--- config.mk ---
export PLATFORM = ihp-sg13g2
export DESIGN_NAME = lock_queue_arbiter
export DESIGN_NICKNAME = d
export VERILOG_FILES = /design/src/rtl/lock_queue_arbiter.sv
export SDC_FILE = /design/constraint.sdc
export NUM_CORES = 1
export LEC_CHECK = 0
export BUFFER_PORTS_ARGS = -buffer_cell sg13g2_buf_2
export CELL_PAD_IN_SITES_DETAIL_PLACEMENT = 0
export CELL_PAD_IN_SITES_GLOBAL_PLACEMENT = 1
export CORE_ASPECT_RATIO = 0.6
export CORE_UTILIZATION = 45
export DETAILED_ROUTE_END_ITERATION = 10
export GPL_TIMING_DRIVEN = 0
export PLACE_DENSITY_LB_ADDON = 0.1
export SLEW_MARGIN = 20
export SYNTH_ARGS = -nofsm -noshare
export SYNTH_HDL_FRONTEND = slang
export SYNTH_SLANG_ARGS = --single-unit
--- constraint.sdc ---
create_clock -name clk -period 3.5 [get_ports clk]
set_input_delay 0.175 -clock clk [delete_from_list [all_inputs] [get_ports clk]]
set_output_delay 0.175 -clock clk [all_outputs]
set_load 0.02 [all_outputs]
--- src/rtl/lock_queue_arbiter.sv ---
// Lock arbiter: serialises lock/unlock commands from accelerators over an input stream and
// returns grant/reject acks, queueing contenders per lock and handing over round-robin.
module lock_queue_arbiter #(
    parameter int unsigned NUM_LOCKS       = 4,
    parameter logic [7:0]  CMD_LOCK_CODE   = 8'h04,
    parameter logic [7:0]  CMD_UNLOCK_CODE = 8'h05,
    parameter logic [7:0]  ACK_OK_CODE     = 8'h01,
    parameter logic [7:0]  ACK_REJECT_CODE = 8'h00
) (
    input  logic        clk,
    input  logic        rstn,
    input  logic [63:0] inStream_TDATA,
    input  logic        inStream_TVALID,
    input  logic [3:0]  inStream_TID,
    output logic        inStream_TREADY,
    output logic [7:0]  outStream_TDATA,
    output logic        outStream_TVALID,
    input  logic        outStream_TREADY,
    output logic [3:0]  outStream_TDEST
);

    localparam int unsigned IdW    = (NUM_LOCKS > 1) ? $clog2(NUM_LOCKS) : 1;
    localparam logic [IdW-1:0] IdMask = IdW'(NUM_LOCKS - 1);

    typedef enum logic [1:0] {StReadCmd, StDecode, StSendAck} state_e;

    state_e                       state_q, state_d;
    logic [7:0]                   cmd_q, cmd_d;
    logic [IdW-1:0]               id_q, id_d;
    logic [3:0]                   tid_q, tid_d;
    logic [NUM_LOCKS-1:0]         held_q, held_d;
    logic [NUM_LOCKS-1:0][3:0]    owner_q, owner_d;
    logic [NUM_LOCKS-1:0][15:0]   waiters_q, waiters_d;
    logic [7:0]                   ack_data_q, ack_data_d;
    logic [3:0]                   ack_dest_q, ack_dest_d;

    logic [3:0]  cur_owner;
    logic [15:0] cur_waiters;
    logic        grant_found;
    logic [3:0]  grant_tid;
    logic [3:0]  scan_idx;
    logic        unused_tdata;

    assign unused_tdata = ^{inStream_TDATA[63:16], inStream_TDATA[15:8+IdW]};

    assign cur_owner   = owner_q[id_q];
    assign cur_waiters = waiters_q[id_q];

    // Hand-over scan starts just after the releasing owner and wraps modulo 16.
    always_comb begin
        grant_found = 1'b0;
        grant_tid   = '0;
        scan_idx    = '0;
        for (int k = 1; k <= 16; k++) begin
            scan_idx = cur_owner + 4'(k);
            if (!grant_found && cur_waiters[scan_idx]) begin
                grant_found = 1'b1;
                grant_tid   = scan_idx;
            end
        end
    end

    always_comb begin
        state_d    = state_q;
        cmd_d      = cmd_q;
        id_d       = id_q;
        tid_d      = tid_q;
        held_d     = held_q;
        owner_d    = owner_q;
        waiters_d  = waiters_q;
        ack_data_d = ack_data_q;
        ack_dest_d = ack_dest_q;
        unique case (state_q)
            StReadCmd: begin
                if (inStream_TVALID) begin
                    cmd_d   = inStream_TDATA[7:0];
                    id_d    = inStream_TDATA[8 +: IdW] & IdMask;
                    tid_d   = inStream_TID;
                    state_d = StDecode;
                end
            end
            StDecode: begin
                state_d = StReadCmd;
                if (cmd_q == CMD_LOCK_CODE) begin
                    if (!held_q[id_q]) begin
                        held_d[id_q]  = 1'b1;
                        owner_d[id_q] = tid_q;
                        ack_data_d    = ACK_OK_CODE;
                        ack_dest_d    = tid_q;
                        state_d       = StSendAck;
                    end else if (cur_owner == tid_q) begin
                        ack_data_d = ACK_REJECT_CODE;
                        ack_dest_d = tid_q;
                        state_d    = StSendAck;
                    end else begin
                        waiters_d[id_q][tid_q] = 1'b1;
                    end
                end else if (cmd_q == CMD_UNLOCK_CODE && held_q[id_q] && cur_owner == tid_q) begin
                    if (!grant_found) begin
                        held_d[id_q] = 1'b0;
                    end else begin
                        owner_d[id_q]              = grant_tid;
                        waiters_d[id_q][grant_tid] = 1'b0;
                        ack_data_d                 = ACK_OK_CODE;
                        ack_dest_d                 = grant_tid;
                        state_d                    = StSendAck;
                    end
                end
            end
            StSendAck: begin
                if (outStream_TREADY) begin
                    state_d = StReadCmd;
                end
            end
            default: state_d = StReadCmd;
        endcase
    end

    always_ff @(posedge clk or negedge rstn) begin
        if (!rstn) begin
            state_q    <= StReadCmd;
            cmd_q      <= '0;
            id_q       <= '0;
            tid_q      <= '0;
            held_q     <= '0;
            owner_q    <= '0;
            waiters_q  <= '0;
            ack_data_q <= '0;
            ack_dest_q <= '0;
        end else begin
            state_q    <= state_d;
            cmd_q      <= cmd_d;
            id_q       <= id_d;
            tid_q      <= tid_d;
            held_q     <= held_d;
            owner_q    <= owner_d;
            waiters_q  <= waiters_d;
            ack_data_q <= ack_data_d;
            ack_dest_q <= ack_dest_d;
        end
    end

    // Gated by rstn so the input side reads not-ready while reset is held.
    assign inStream_TREADY  = (state_q == StReadCmd) && rstn;
    assign outStream_TVALID = (state_q == StSendAck);
    assign outStream_TDATA  = ack_data_q;
    assign outStream_TDEST  = ack_dest_q;

endmodule

== Word-level counts from Yosys, hierarchy flattened ==
Cells that the tools add are included.
Operators by class
  $add $sub $neg: 15
  reductions and logical operators: 45
  equality and inequality tests: 12
  magnitude comparators: 22
  mux-type cells: 115
  bitwise operators: 6
Operator list (count)
  2-to-1 mux 64 bit: 5
  2-to-1 mux 16 bit: 7
  2-to-1 mux 4 bit: 27
  < comparator 4 x 5 -> 1 bit (second input constant): 18
  AND 64 bit: 1
  binary-select mux 1 bit (select 4 bit): 16
  demux 16 bit (select 2 bit): 2
  inverter 64 bit: 1
  bitwise OR 64 bit: 1
  2-to-1 mux 8 bit: 5
  2-to-1 mux 1 bit: 36
  adder 4 bit (second input constant): 8
  binary-select mux 16 bit (select 2 bit): 1
  bitwise mux 16 bit: 2
  logical AND 1 bit: 21
  adder 4 x 3 -> 4 bit (second input constant): 4
  == test 8 x 3 -> 1 bit (second input constant): 2
  zero test 1 bit: 15
  2-to-1 mux 2 bit: 7
  AND reduction 4 bit: 3
  adder 4 x 2 -> 4 bit (second input constant): 2
  binary-select mux 4 bit (select 2 bit): 1
  demux 1 bit (select 4 bit): 2
  demux 4 bit (select 2 bit): 1
  other kinds (20): 27
Word-level totals
  logic and storage cells: 230
  bits in registers: 112
  input port bits: 72

== Longest topological paths before layout ==
Gate-level depths: netlist of run 1.
  depth after elaboration: 62
  depth in mapped cells: 21

== Least setup slack after synthesis of run 1 ==
No wires, ideal clock.
  path kind: register -> register
  from: register id_q[1]
  to: register waiters_q[12] in the netlist's numbering
  stages on the path, launching flop included: 20
  arrival time: 2.375 ns
  data required time: 3.375 ns
  setup slack: 1.000 ns
  path buffers: 7
  setup time: 0.125 ns
  path through: dfrbpq_1 -> buf_8 -> mux4_1 -> buf_8 -> o21ai_1 -> nor2b_1 -> buf_2 -> mux4_1 -> a221oi_1 -> buf_2 -> nand3_1 -> buf_2 -> a21oi_1 -> or4_1 -> a221oi_1 -> buf_2 -> a221oi_1 -> and2_1 -> buf_1 -> a21oi_1
On the way
  word-level cells in the longest chain between the ends: 62
  elaborated cells on any way between the ends: 143
Ends and longest elaborated chain
  start: declaration: line 29  | logic [IdW-1:0] id_q, id_d;
  start signal: assignment: line 133  | id_q <= id_d;
  binary-select mux 4 bit (select 2 bit): line 46  | assign cur_owner = owner_q[id_q];
  2-to-1 mux 4 bit (not written as such): line 46
  adder 4 x 1 -> 4 bit: line 55  | scan_idx = cur_owner + 4'(k);
  binary-select mux 1 bit (select 4 bit): line 56  | if (!grant_found && cur_waiters[scan_idx]) begin
  2-to-1 mux 1 bit (not written as such): line 56
  2-to-1 mux 1 bit: line 56
  zero test 1 bit: line 56
  logical AND 1 bit: line 56
  [46 not listed]
  demux 1 bit (select 4 bit): line 103  | waiters_d[id_q][grant_tid] = 1'b0;
  2-to-1 mux 16 bit (not written as such): line 103
  demux 16 bit (select 2 bit): line 103
  inverter 64 bit (no source line)
  AND 64 bit (no source line)
  2-to-1 mux 64 bit: line 99  | if (!grant_found) begin
  2-to-1 mux 64 bit: line 98  | end else if (cmd_q == CMD_UNLOCK_CODE && held_q[id_q] && cur_owner == tid_q) begin
  2-to-1 mux 64 bit: line 84  | if (cmd_q == CMD_LOCK_CODE) begin
  end signal: assignment: line 137  | waiters_q <= waiters_d;
  end: declaration: line 33  | logic [NUM_LOCKS-1:0][15:0] waiters_q, waiters_d;
Several ways; a longest one is shown, not always the timed one. The select of a mux whose other input is x is not followed.
A chain may end at the register's enable or synchronous reset.

== Worst setup path in the final report of run 1 ==
  from: register id_q[1]
  to: register waiters_q[51] in the netlist's numbering
The elaborated chain is that of the path after synthesis.

==> qor.yml, run 1 <==
layout_common_cells: "a21oi_1, buf_1, dfrbpq_1"
antenna_found_initial: 0
period_minus_slack_ns: 3.38
setup_ws_ns: 0.122
cp.arrival_ns: 3.55
status: "finished, violations left"
coreArea_um2: 30200
die_w_um: 263
hp-class: "primary input to flop"
final_common_cell: "a21oi_1"
crit_cells: 23
worst-path-buf-inv: 11
startpoint: "id_q[1]$_DFFE_PN0P_"
io_buffer_count: 24
tapCellCount: 0
wl_metal2_um: 16500
drc_errors: 0
die-area_um2: 45300
power_w: 0.00303
slew_headroom: 0.825
ys_seq_area_frac: 0.366
rr_startpoint: "id_q[1]$_DFFE_PN0P_"
worst_pin_slew_ns: 0.438
path_clk_slew_ns: 0.03
num_vias: 7399
peakVddDrop_mv: 1.92
power.density_nw_per_um2: 187
syn_inst: 864
start_util: 0.467
die_h_um: 172
routed_wl_um: 39400
cts_max_level: 4
power.leakage_nw: 976
track_usage: 0.115
clock_latency_ns: 0.30
r2r_setup_slack_ns: 0.12
crit_fanout: 8
grt_pass1_vias: 7571
routedWlPerCell_um: 38.5
timing.setup.tns_ns: 0
fin_nets: 1089
first_pass_iters: 5
clock_skew_ns: 0.00975
maxSlewViolCount: 0
synthTopCellsByArea: "dfrbpq_1, mux4_1, a21oi_1, mux2_1, o21ai_1"
r2r_cells: 23
hold_viol_final: 0
root_buffer: "buf_8"
antennaDiodeCount: 0
io_pins: 86
synth_area_um2: 14100
crit_chain: "buf_8 > mux4_1 > buf_8 > buf_16 > buf_2 > buf_4 > buf_2 > mux2_1 > mux4_1 > mux2_2 > a221oi_1 > a21oi_1 > nor4_1 > o21ai_1 > nand4_1 > buf_1 > buf_1 > nand2_1 > nor2_2 > buf_8 > buf_8 > buf_4 > a21oi_1"
ys_ff_latch: 105
synth_cell_types: 39
maxCapViolations: 0
dp.cells: 956
cts_tree: "done"
yosysTopAreaCell: "dfrbpq_1"
final_cell_count_no_fill: 1022
r2r_end: "waiters_q[51]$_DFFE_PN0P_"
max_freq_ghz: 0.296
drv_fanout: 1
metal4_length_um: 1170
synth_flop_cell: "dfrbpq_1"
clock_sinks: 105
pre_cts_slack_ns: -0.904
endpoint_kind: "flop"
drive_above_1_share: 0.162
slowest_delay_ns: 0.24
globalplace.congestion: 0.499
viasPerCell: 7.24
crit_required_ns: 3.68
ant_nets: 0
cts_made_buffers: 17
crit_family: "buffers and inverters"
violations: "fanout limit"
cts_buffer_depth: 2
dp_hpwl_um: 30700
synth_top_area_frac: 0.366
path_class: "flop to flop"
ys_warn_count: 1
start_kind: "flop"
grt_max_degree: 17
post-route-period-util: 0.965
setup_viol: 0
metal3_length_um: 21300
cts_hold_repair.buffers: 0
grt_pass1_wl_um: 57800
first_iter_violations: 460
fp-row-count: 35
syn_area_per_cell_um2: 16.3
timing.critical_path.mode_cell: "buf_8"
syn2layout_area_growth_pct: 14.9
cpMaxStageDelayCell: "mux4_1"
crit_path_end: "waiters_q[51]$_DFFE_PN0P_"
grt-ovfl-total: 0
sequential cells by signal (all words and copies together), names as in the netlist:
register and flops:
id_q 2, waiters_q 64, tid_q 4, owner_q 16, held_q 4, outStream_TDATA 1, cmd_q 8, outStream_TDEST 4
state_q 2
worst min path at each step:
stage | start | to | depth (start not counted)
finish | inStream_TDATA[3] | cmd_q[3]$_DFFE_PN0P_ | 2
global route | inStream_TDATA[3] | cmd_q[3]$_DFFE_PN0P_ | 2
CTS | inStream_TDATA[3] | cmd_q[3]$_DFFE_PN0P_ | 2
detailed placement | waiters_q[46]$_DFFE_PN0P_ | waiters_q[46]$_DFFE_PN0P_ | 2
global placement | waiters_q[10]$_DFFE_PN0P_ | waiters_q[10]$_DFFE_PN0P_ | 2
floorplan | waiters_q[16]$_DFFE_PN0P_ | waiters_q[16]$_DFFE_PN0P_ | 2
cells by family (layout without fill, tap and decap cells):
group / after synthesis / after routing / share of synthesized area
compound gates: 262 / 262 / 0.183
xor+xnor: 14 / 14 / 0.0144
buf+inv: 124 / 276 / 0.0879
flops: 105 / 105 / 0.366
mux: 94 / 94 / 0.179
other cells: 1 / 7 / 0.000516
simple gates: 264 / 264 / 0.169
report_power, final:
| group | total, W | switching, W | internal [W] |
|---|---|---|---|
| clock network | 0.00106 | 0.000365 | 0.000691 |
| registers | 0.00166 | 0.00000922 | 0.00165 |
| logic | 0.000310 | 0.000154 | 0.000156 |
per-layer routing:
metal   share of wire  global-route usage
Metal5         0.0091             0.00267
Metal4          0.030            0.000491
Metal3           0.54               0.226
Metal2           0.42               0.230
metrics by stage:
step                      cell area (um^2)  hold WS [ns]   util
final                                16200        0.0671  0.536
after CTS                            15900        0.0543  0.526
after detailed placement             14800         0.275  0.490
after floorplan                      14100         0.261      -
after global routing                 16200        0.0425  0.536
after global placement               14300         0.272  0.475
cells in the mapped netlist (2+ instances only):
master,number
inv_1,26
nor2_1,48
nor2_2,5
or2_1,8
mux2_1,52
nor4_1,5
nand2b_1,24
and3_1,4
and2_1,37
nand2_1,37
nand3b_1,2
mux4_1,41
or4_1,2
nor3_2,2
a21oi_1,163
and4_1,3
buf_4,8
a22oi_1,17
xnor2_1,14
nor2b_1,21
a21o_1,12
nand4_1,13
buf_1,46
a221oi_1,16
nor3_1,21
buf_8,12
or3_1,5
buf_16,2
nand3_1,23
buf_2,30
a21oi_2,6
dfrbpq_1,105
o21ai_1,48
layout make-up:
cell class                 instances  area (um^2)
buffer                            96         1090
clock buffer                      17          749
clock inverter                     7         38.1
fill                            1677        14000
inverter                          26          142
multi-input combinational        634         7750
sequential                       105         5140
tie                                7         50.8
timing repair buffer             130         1200
repair_timing:
action / in CTS / in global routing
setup buffers: 19 / 25
resized for setup: 23 / 31
cloned: 0 / 0
endpoints found under the setup margin: 90 / 76
pin swaps: 6 / 14
No activity file was read; power rests on OpenSTA's default activity.
==> run 2: changes to the inputs <==
Settings changed: CORE_MARGIN set to 30.
Clock period 3.5 ns to 4.1 ns, I/O delays scaled along.
==> qor.yml, run 2 (same netlist as run 1, synthesis figures left out) <==
antennaDiodeCount: 0  # unchanged
post-route-period-util: 0.943  # -0.0224
clock_skew_ns: 0.00596  # -0.00379 ns
metal4_length_um: 790  # -32%
endpoint_kind: "flop"
startpoint: "id_q[0]$_DFFE_PN0P_"
grt_max_degree: 17  # unchanged
num_vias: 7194  # -2.8%
power_w: 0.00257  # -15%
fin_area_um2: 15700  # -3.1%
maxSlewViolCount: 0  # unchanged
timing.critical_path.mode_cell: "buf_1"
layout_common_cells: "a21oi_1, buf_1, dfrbpq_1"
period_minus_slack_ns: 3.86  # +0.487 ns
routed_wl_um: 38000  # -3.4%
routedWlPerCell_um: 38.5  # about the same
track_usage: 0.0863  # -0.0288
syn2layout_area_growth_pct: 11.3
status: "finished, violations left"
maxCapViolations: 0  # unchanged
final_util: 0.505  # -0.0311
fp-row-count: 36  # +2.9%
grt_pass1_vias: 7444  # -1.7%
cts_made_buffers: 17  # unchanged
grt-ovfl-total: 0  # unchanged
ant_nets: 0  # unchanged
largest-register: "waiters_q"
max_freq_ghz: 0.259  # -13%
die_w_um: 288  # +9.5%
reg_top3: "waiters_q (64), owner_q (16), cmd_q (8)"
die_h_um: 197  # +15%
hold_viol_final: 0  # unchanged
viasPerCell: 7.29  # +0.68%
clock_sinks: 105  # unchanged
start_kind: "flop"
violations: "fanout limit"
cts_buffer_depth: 2  # unchanged
timing.setup.tns_ns: 0  # unchanged
io_pins: 86  # unchanged
clock_latency_ns: 0.30  # about the same
drc_errors: 0  # unchanged
root_buffer: "buf_8"
pre_cts_slack_ns: -0.218  # +0.686 ns
crit_chain: "buf_8 > buf_16 > buf_1 > mux4_1 > mux2_1 > mux2_1 > a221oi_1 > buf_2 > a21oi_2 > or4_1 > nor3_2 > buf_1 > a221oi_1 > and4_1 > nor4_2 > buf_2 > buf_1 > a21oi_1"
hp-start: "inStream_TDATA[7]"
start_util: 0.454  # -0.0130
peakVddDrop_mv: 1.83  # -5.0%
dp_hpwl_um: 30800  # +0.24%
placed_cell_area_um2: 14800  # about the same
hp-class: "primary input to flop"
cts_max_level: 4  # unchanged
fin_nets: 1054  # -3.2%
worst_pin_slew_ns: 0.503  # +0.0647 ns
die-area_um2: 56800  # +25%
tapCellCount: 0  # unchanged
fillCellCount: 1765  # +5.2%
final_common_cell: "a21oi_1"
r2r_setup_slack_ns: 0.24  # +0.11 ns
wl_metal2_um: 16300  # -1.4%
setup_ws_ns: 0.235  # +0.113 ns
drive_above_1_share: 0.119  # -0.0439
cp.arrival_ns: 4.03  # +0.48 ns
globalplace.congestion: 0.516  # +3.4%
cts_hold_repair.buffers: 0  # unchanged
rr_startpoint: "id_q[0]$_DFFE_PN0P_"
setup_viol: 0  # unchanged
first_iter_violations: 428  # -7.0%
power.leakage_nw: 1050  # +8.1%
coreArea_um2: 31000  # +2.9%
metal3_length_um: 20400  # -4.1%
rsz0062_at_grt: "false"
grt_pass1_wl_um: 56000  # -3.2%
crit_family: "buffers and inverters"
path_clk_slew_ns: 0.03  # about the same
antenna_found_initial: 0  # unchanged
power.density_nw_per_um2: 164  # -12%
crit_required_ns: 4.27  # +0.59 ns
largest_reg_flops: 64  # unchanged
slew_headroom: 0.799  # -0.0258
cts_tree: "done"
crit_fanout: 8  # unchanged
io_buffer_count: 24  # unchanged
worst-path-buf-inv: 7  # -4
cpMaxStageDelayCell: "mux4_1"
drv_fanout: 1  # unchanged
first_pass_iters: 4  # -1
slowest_delay_ns: 0.44  # +0.20 ns
path_class: "flop to flop"
run 2: cell types whose count changed in the layout (fill, tap and decap cells not counted), sizes merged:
cell and delta:
buf -35
run 2: metrics by stage:
| step | hold WS, ns | instances |
|---|---|---|
| 6_report | 0.0955 | 987 |
| 5_1_grt | 0.0717 | 987 |
| 4_1_cts | 0.0740 | 979 |
| 3_5_place_dp | 0.276 | 955 |
| 3_3_place_gp | 0.271 | 894 |
| 2_1_floorplan | 0.261 | 870 |
run 2: where the power goes:
part	internal [W]	switching, W
registers	0.00141	0.00000717
clock network	0.000589	0.000313
logic	0.000130	0.000122
total	0.00213	0.000442
run 2: layout make-up:
type / instances / area [um^2] / share of cell area
multi-input combinational: 634 / 7680 / 0.491
sequential: 105 / 5140 / 0.328
buffer: 98 / 1100 / 0.0700
timing repair buffer: 93 / 758 / 0.0484
clock buffer: 17 / 749 / 0.0478
inverter: 26 / 142 / 0.00904
tie: 7 / 50.8 / 0.00324
clock inverter: 7 / 38.1 / 0.00243
run 2: final timing paths:
| kind | endpoint | depth (start not counted) |
|---|---|---|
| worst max-delay path | waiters_q[9]$_DFFE_PN0P_ | 18 |
| worst min-delay path | cmd_q[7]$_DFFE_PN0P_ | 2 |
| worst max register to register | waiters_q[9]$_DFFE_PN0P_ | 18 |
| worst min register to register | outStream_TDEST[2]$_DFFE_PN0P_ | 2 |
| max in group asynchronous | owner_q[10]$_DFFE_PN0P_ | 5 |
| min in group asynchronous | waiters_q[53]$_DFFE_PN0P_ | 2 |
run 2: per-layer routing:
metal	vias up	part of all wire	GRT usage
Metal4	29	0.021	0.00106
Metal2	3499	0.43	0.170
Metal5	-	0.013	0.00310
Metal1	3470	-	-
Metal3	196	0.54	0.169
run 2: repair_timing:
| action | CTS | global route |
|---|---|---|
| pin swaps | 0 | 4 |
| gates resized for setup | 2 | 2 |
| endpoints found under the setup margin | 38 | 24 |
| setup buffers | 0 | 8 |
==> run 3: changes to the inputs <==
Settings changed: PLACE_DENSITY set to 0.76, PLACE_DENSITY_LB_ADDON 0.1 to not set.
==> qor.yml, run 3 (same netlist as run 1, synthesis figures left out) <==
globalplace.congestion: 0.509  # -1.3%
fp-row-count: 36  # unchanged
worst_pin_slew_ns: 0.468  # -0.0353 ns
max_freq_ghz: 0.256  # -0.93%
peakVddDrop_mv: 9.07  # +400%
final_common_cell: "a21oi_1"
io_pins: 86  # unchanged
first_iter_violations: 348  # -19%
cts_made_buffers: 17  # unchanged
viasPerCell: 7.14  # -2.0%
maxSlewViolCount: 0  # unchanged
start_kind: "flop"
hp-start: "inStream_TDATA[9]"
r2r_setup_slack_ns: 0.20  # -0.04 ns
die-area_um2: 56800  # unchanged
clock_sinks: 105  # unchanged
clock_skew_ns: 0.00759  # +0.00162 ns
fin_nets: 1053  # -0.095%
drv_fanout: 1  # unchanged
io_buffer_count: 24  # unchanged
maxCapViolations: 0  # unchanged
layout_common_cells: "a21oi_1, buf_1, dfrbpq_1"
power.leakage_nw: 1050  # -0.64%
routedWlPerCell_um: 37.2  # -3.5%
root_buffer: "buf_8"
grt_max_degree: 17  # unchanged
largest_reg_flops: 64  # unchanged
ant_nets: 0  # unchanged
crit_required_ns: 4.26  # about the same
fin_area_um2: 15700  # about the same
path_class: "flop to flop"
crit_fanout: 8  # unchanged
cpMaxStageDelayCell: "buf_1"
reg_top3: "waiters_q (64), owner_q (16), cmd_q (8)"
drive_above_1_share: 0.117  # -0.00191
syn2layout_area_growth_pct: 11.3  # about the same
cts_tree: "done"
routed_wl_um: 36700  # -3.6%
coreArea_um2: 31000  # unchanged
period_minus_slack_ns: 3.90  # +0.0362 ns
placed_cell_area_um2: 14800  # about the same
tapCellCount: 0  # unchanged
r2r_cells: 21  # +3
slew_headroom: 0.814  # +0.0141
post-route-period-util: 0.952  # +0.00882
first_pass_iters: 5  # +1
hold_end: "id_q[1]$_DFFE_PN0P_"
cts_buffer_depth: 2  # unchanged
rsz0062_at_grt: "false"
power_w: 0.00258  # about the same
crit_chain: "buf_8 > buf_8 > buf_1 > mux4_1 > buf_2 > buf_1 > mux4_1 > mux2_1 > buf_1 > nor2_1 > a21oi_2 > or4_1 > nor3_2 > buf_1 > a221oi_1 > nand4_1 > a221oi_1 > buf_2 > buf_2 > buf_1 > a21oi_1"
cts_hold_repair.buffers: 0  # unchanged
largest-register: "waiters_q"
violations: "fanout limit"
grt-ovfl-total: 0  # unchanged
hp-class: "primary input to flop"
timing.setup.tns_ns: 0  # unchanged
hold_viol_final: 0  # unchanged
num_vias: 7043  # -2.1%
drc_errors: 0  # unchanged
start_util: 0.454  # unchanged
path_clk_slew_ns: 0.03  # about the same
grt_pass1_wl_um: 54400  # -2.9%
timing.critical_path.mode_cell: "buf_1"
dp_hpwl_um: 29400  # -4.6%
clock_latency_ns: 0.30  # about the same
endpoint_kind: "flop"
grt_pass1_vias: 7309  # -1.8%
track_usage: 0.0834  # -0.00284
rr_startpoint: "id_q[1]$_DFFE_PN0P_"
slowest_delay_ns: 0.35  # -0.09 ns
power.density_nw_per_um2: 165  # +0.12%
status: "finished, violations left"
die_h_um: 197  # unchanged
antennaDiodeCount: 0  # unchanged
r2r_end: "waiters_q[0]$_DFFE_PN0P_"
final_cell_count_no_fill: 986  # -0.10%
antenna_found_initial: 0  # unchanged
dp.cells: 956  # +0.10%
die_w_um: 288  # unchanged
setup_viol: 0  # unchanged
cts_max_level: 4  # unchanged
hold_depth: 2  # unchanged
cp.arrival_ns: 4.06  # +0.03 ns
-- run 3: changes by cell type in the layout (fill, tap and decap cells not counted), sizes merged --
cell  before  now
buf      208  207
-- run 3: how the worst max path moves through the flow --
stage	startpoint	end	slack (ns)	cells past startpoint
finish	id_q[1]$_DFFE_PN0P_	waiters_q[0]$_DFFE_PN0P_	0.20	21
global route	id_q[1]$_DFFE_PN0P_	waiters_q[24]$_DFFE_PN0P_	0.01	22
CTS	id_q[0]$_DFFE_PN0P_	waiters_q[3]$_DFFE_PN0P_	0.14	21
detailed placement	id_q[0]$_DFFE_PN0P_	waiters_q[51]$_DFFE_PN0P_	0.16	19
global placement	id_q[1]$_DFFE_PN0P_	waiters_q[9]$_DFFE_PN0P_	0.59	16
floorplan	id_q[1]$_DFFE_PN0P_	waiters_q[12]$_DFFE_PN0P_	1.60	19
-- run 3: per-stage QoR --
step	setup slack, ns	hold WS (ns)	utilization
finish	0.199	0.0953	0.505
global placement	0.588	0.271	0.462
detailed placement	0.161	0.275	0.476
CTS	0.136	0.0730	0.502
global route	0.0123	0.0656	0.505
floorplan	1.60	0.261	-
-- run 3: layout make-up --
| cell class | instances | area (um^2) |
|---|---|---|
| Sequential cell | 105 | 5140 |
| Buffer | 98 | 1100 |
| Tie cell | 7 | 50.8 |
| Clock buffer | 17 | 749 |
| Inverter | 26 | 142 |
| Timing Repair Buffer | 92 | 753 |
| Multi-Input combinational cell | 634 | 7680 |
| Fill cell | 1786 | 15400 |
| Clock inverter | 7 | 38.1 |
-- run 3: worst max-delay path, delay by kind of cell, from the launching register on --
kind	cells	cell delay (ns)
buffers and inverters	10	1.74
AO/OA/AOI/OAI	4	0.67
flip-flops	1	0.19
AND/OR/NAND/NOR	4	0.53
multiplexers	3	0.61
-- run 3: where the power goes --
part           internal, W  switching (W)  total (W)
combinational     0.000131       0.000122   0.000253
sequential         0.00141     0.00000681    0.00142
clock             0.000589       0.000314   0.000905
total              0.00213       0.000444    0.00258
-- run 3: metal layers --
layer	up-vias	wire length [um]	global-route usage
Metal5	-	159	0.000417
Metal4	10	944	0.00158
Metal3	188	20800	0.172
Metal2	3388	14800	0.157
Metal1	3457	-	-
-- run 3: repair_timing --
item / 4_1_cts / 5_1_grt
endpoints found under the setup margin: 0 / 35
setup buffers: 0 / 6
gates resized for setup: 0 / 1
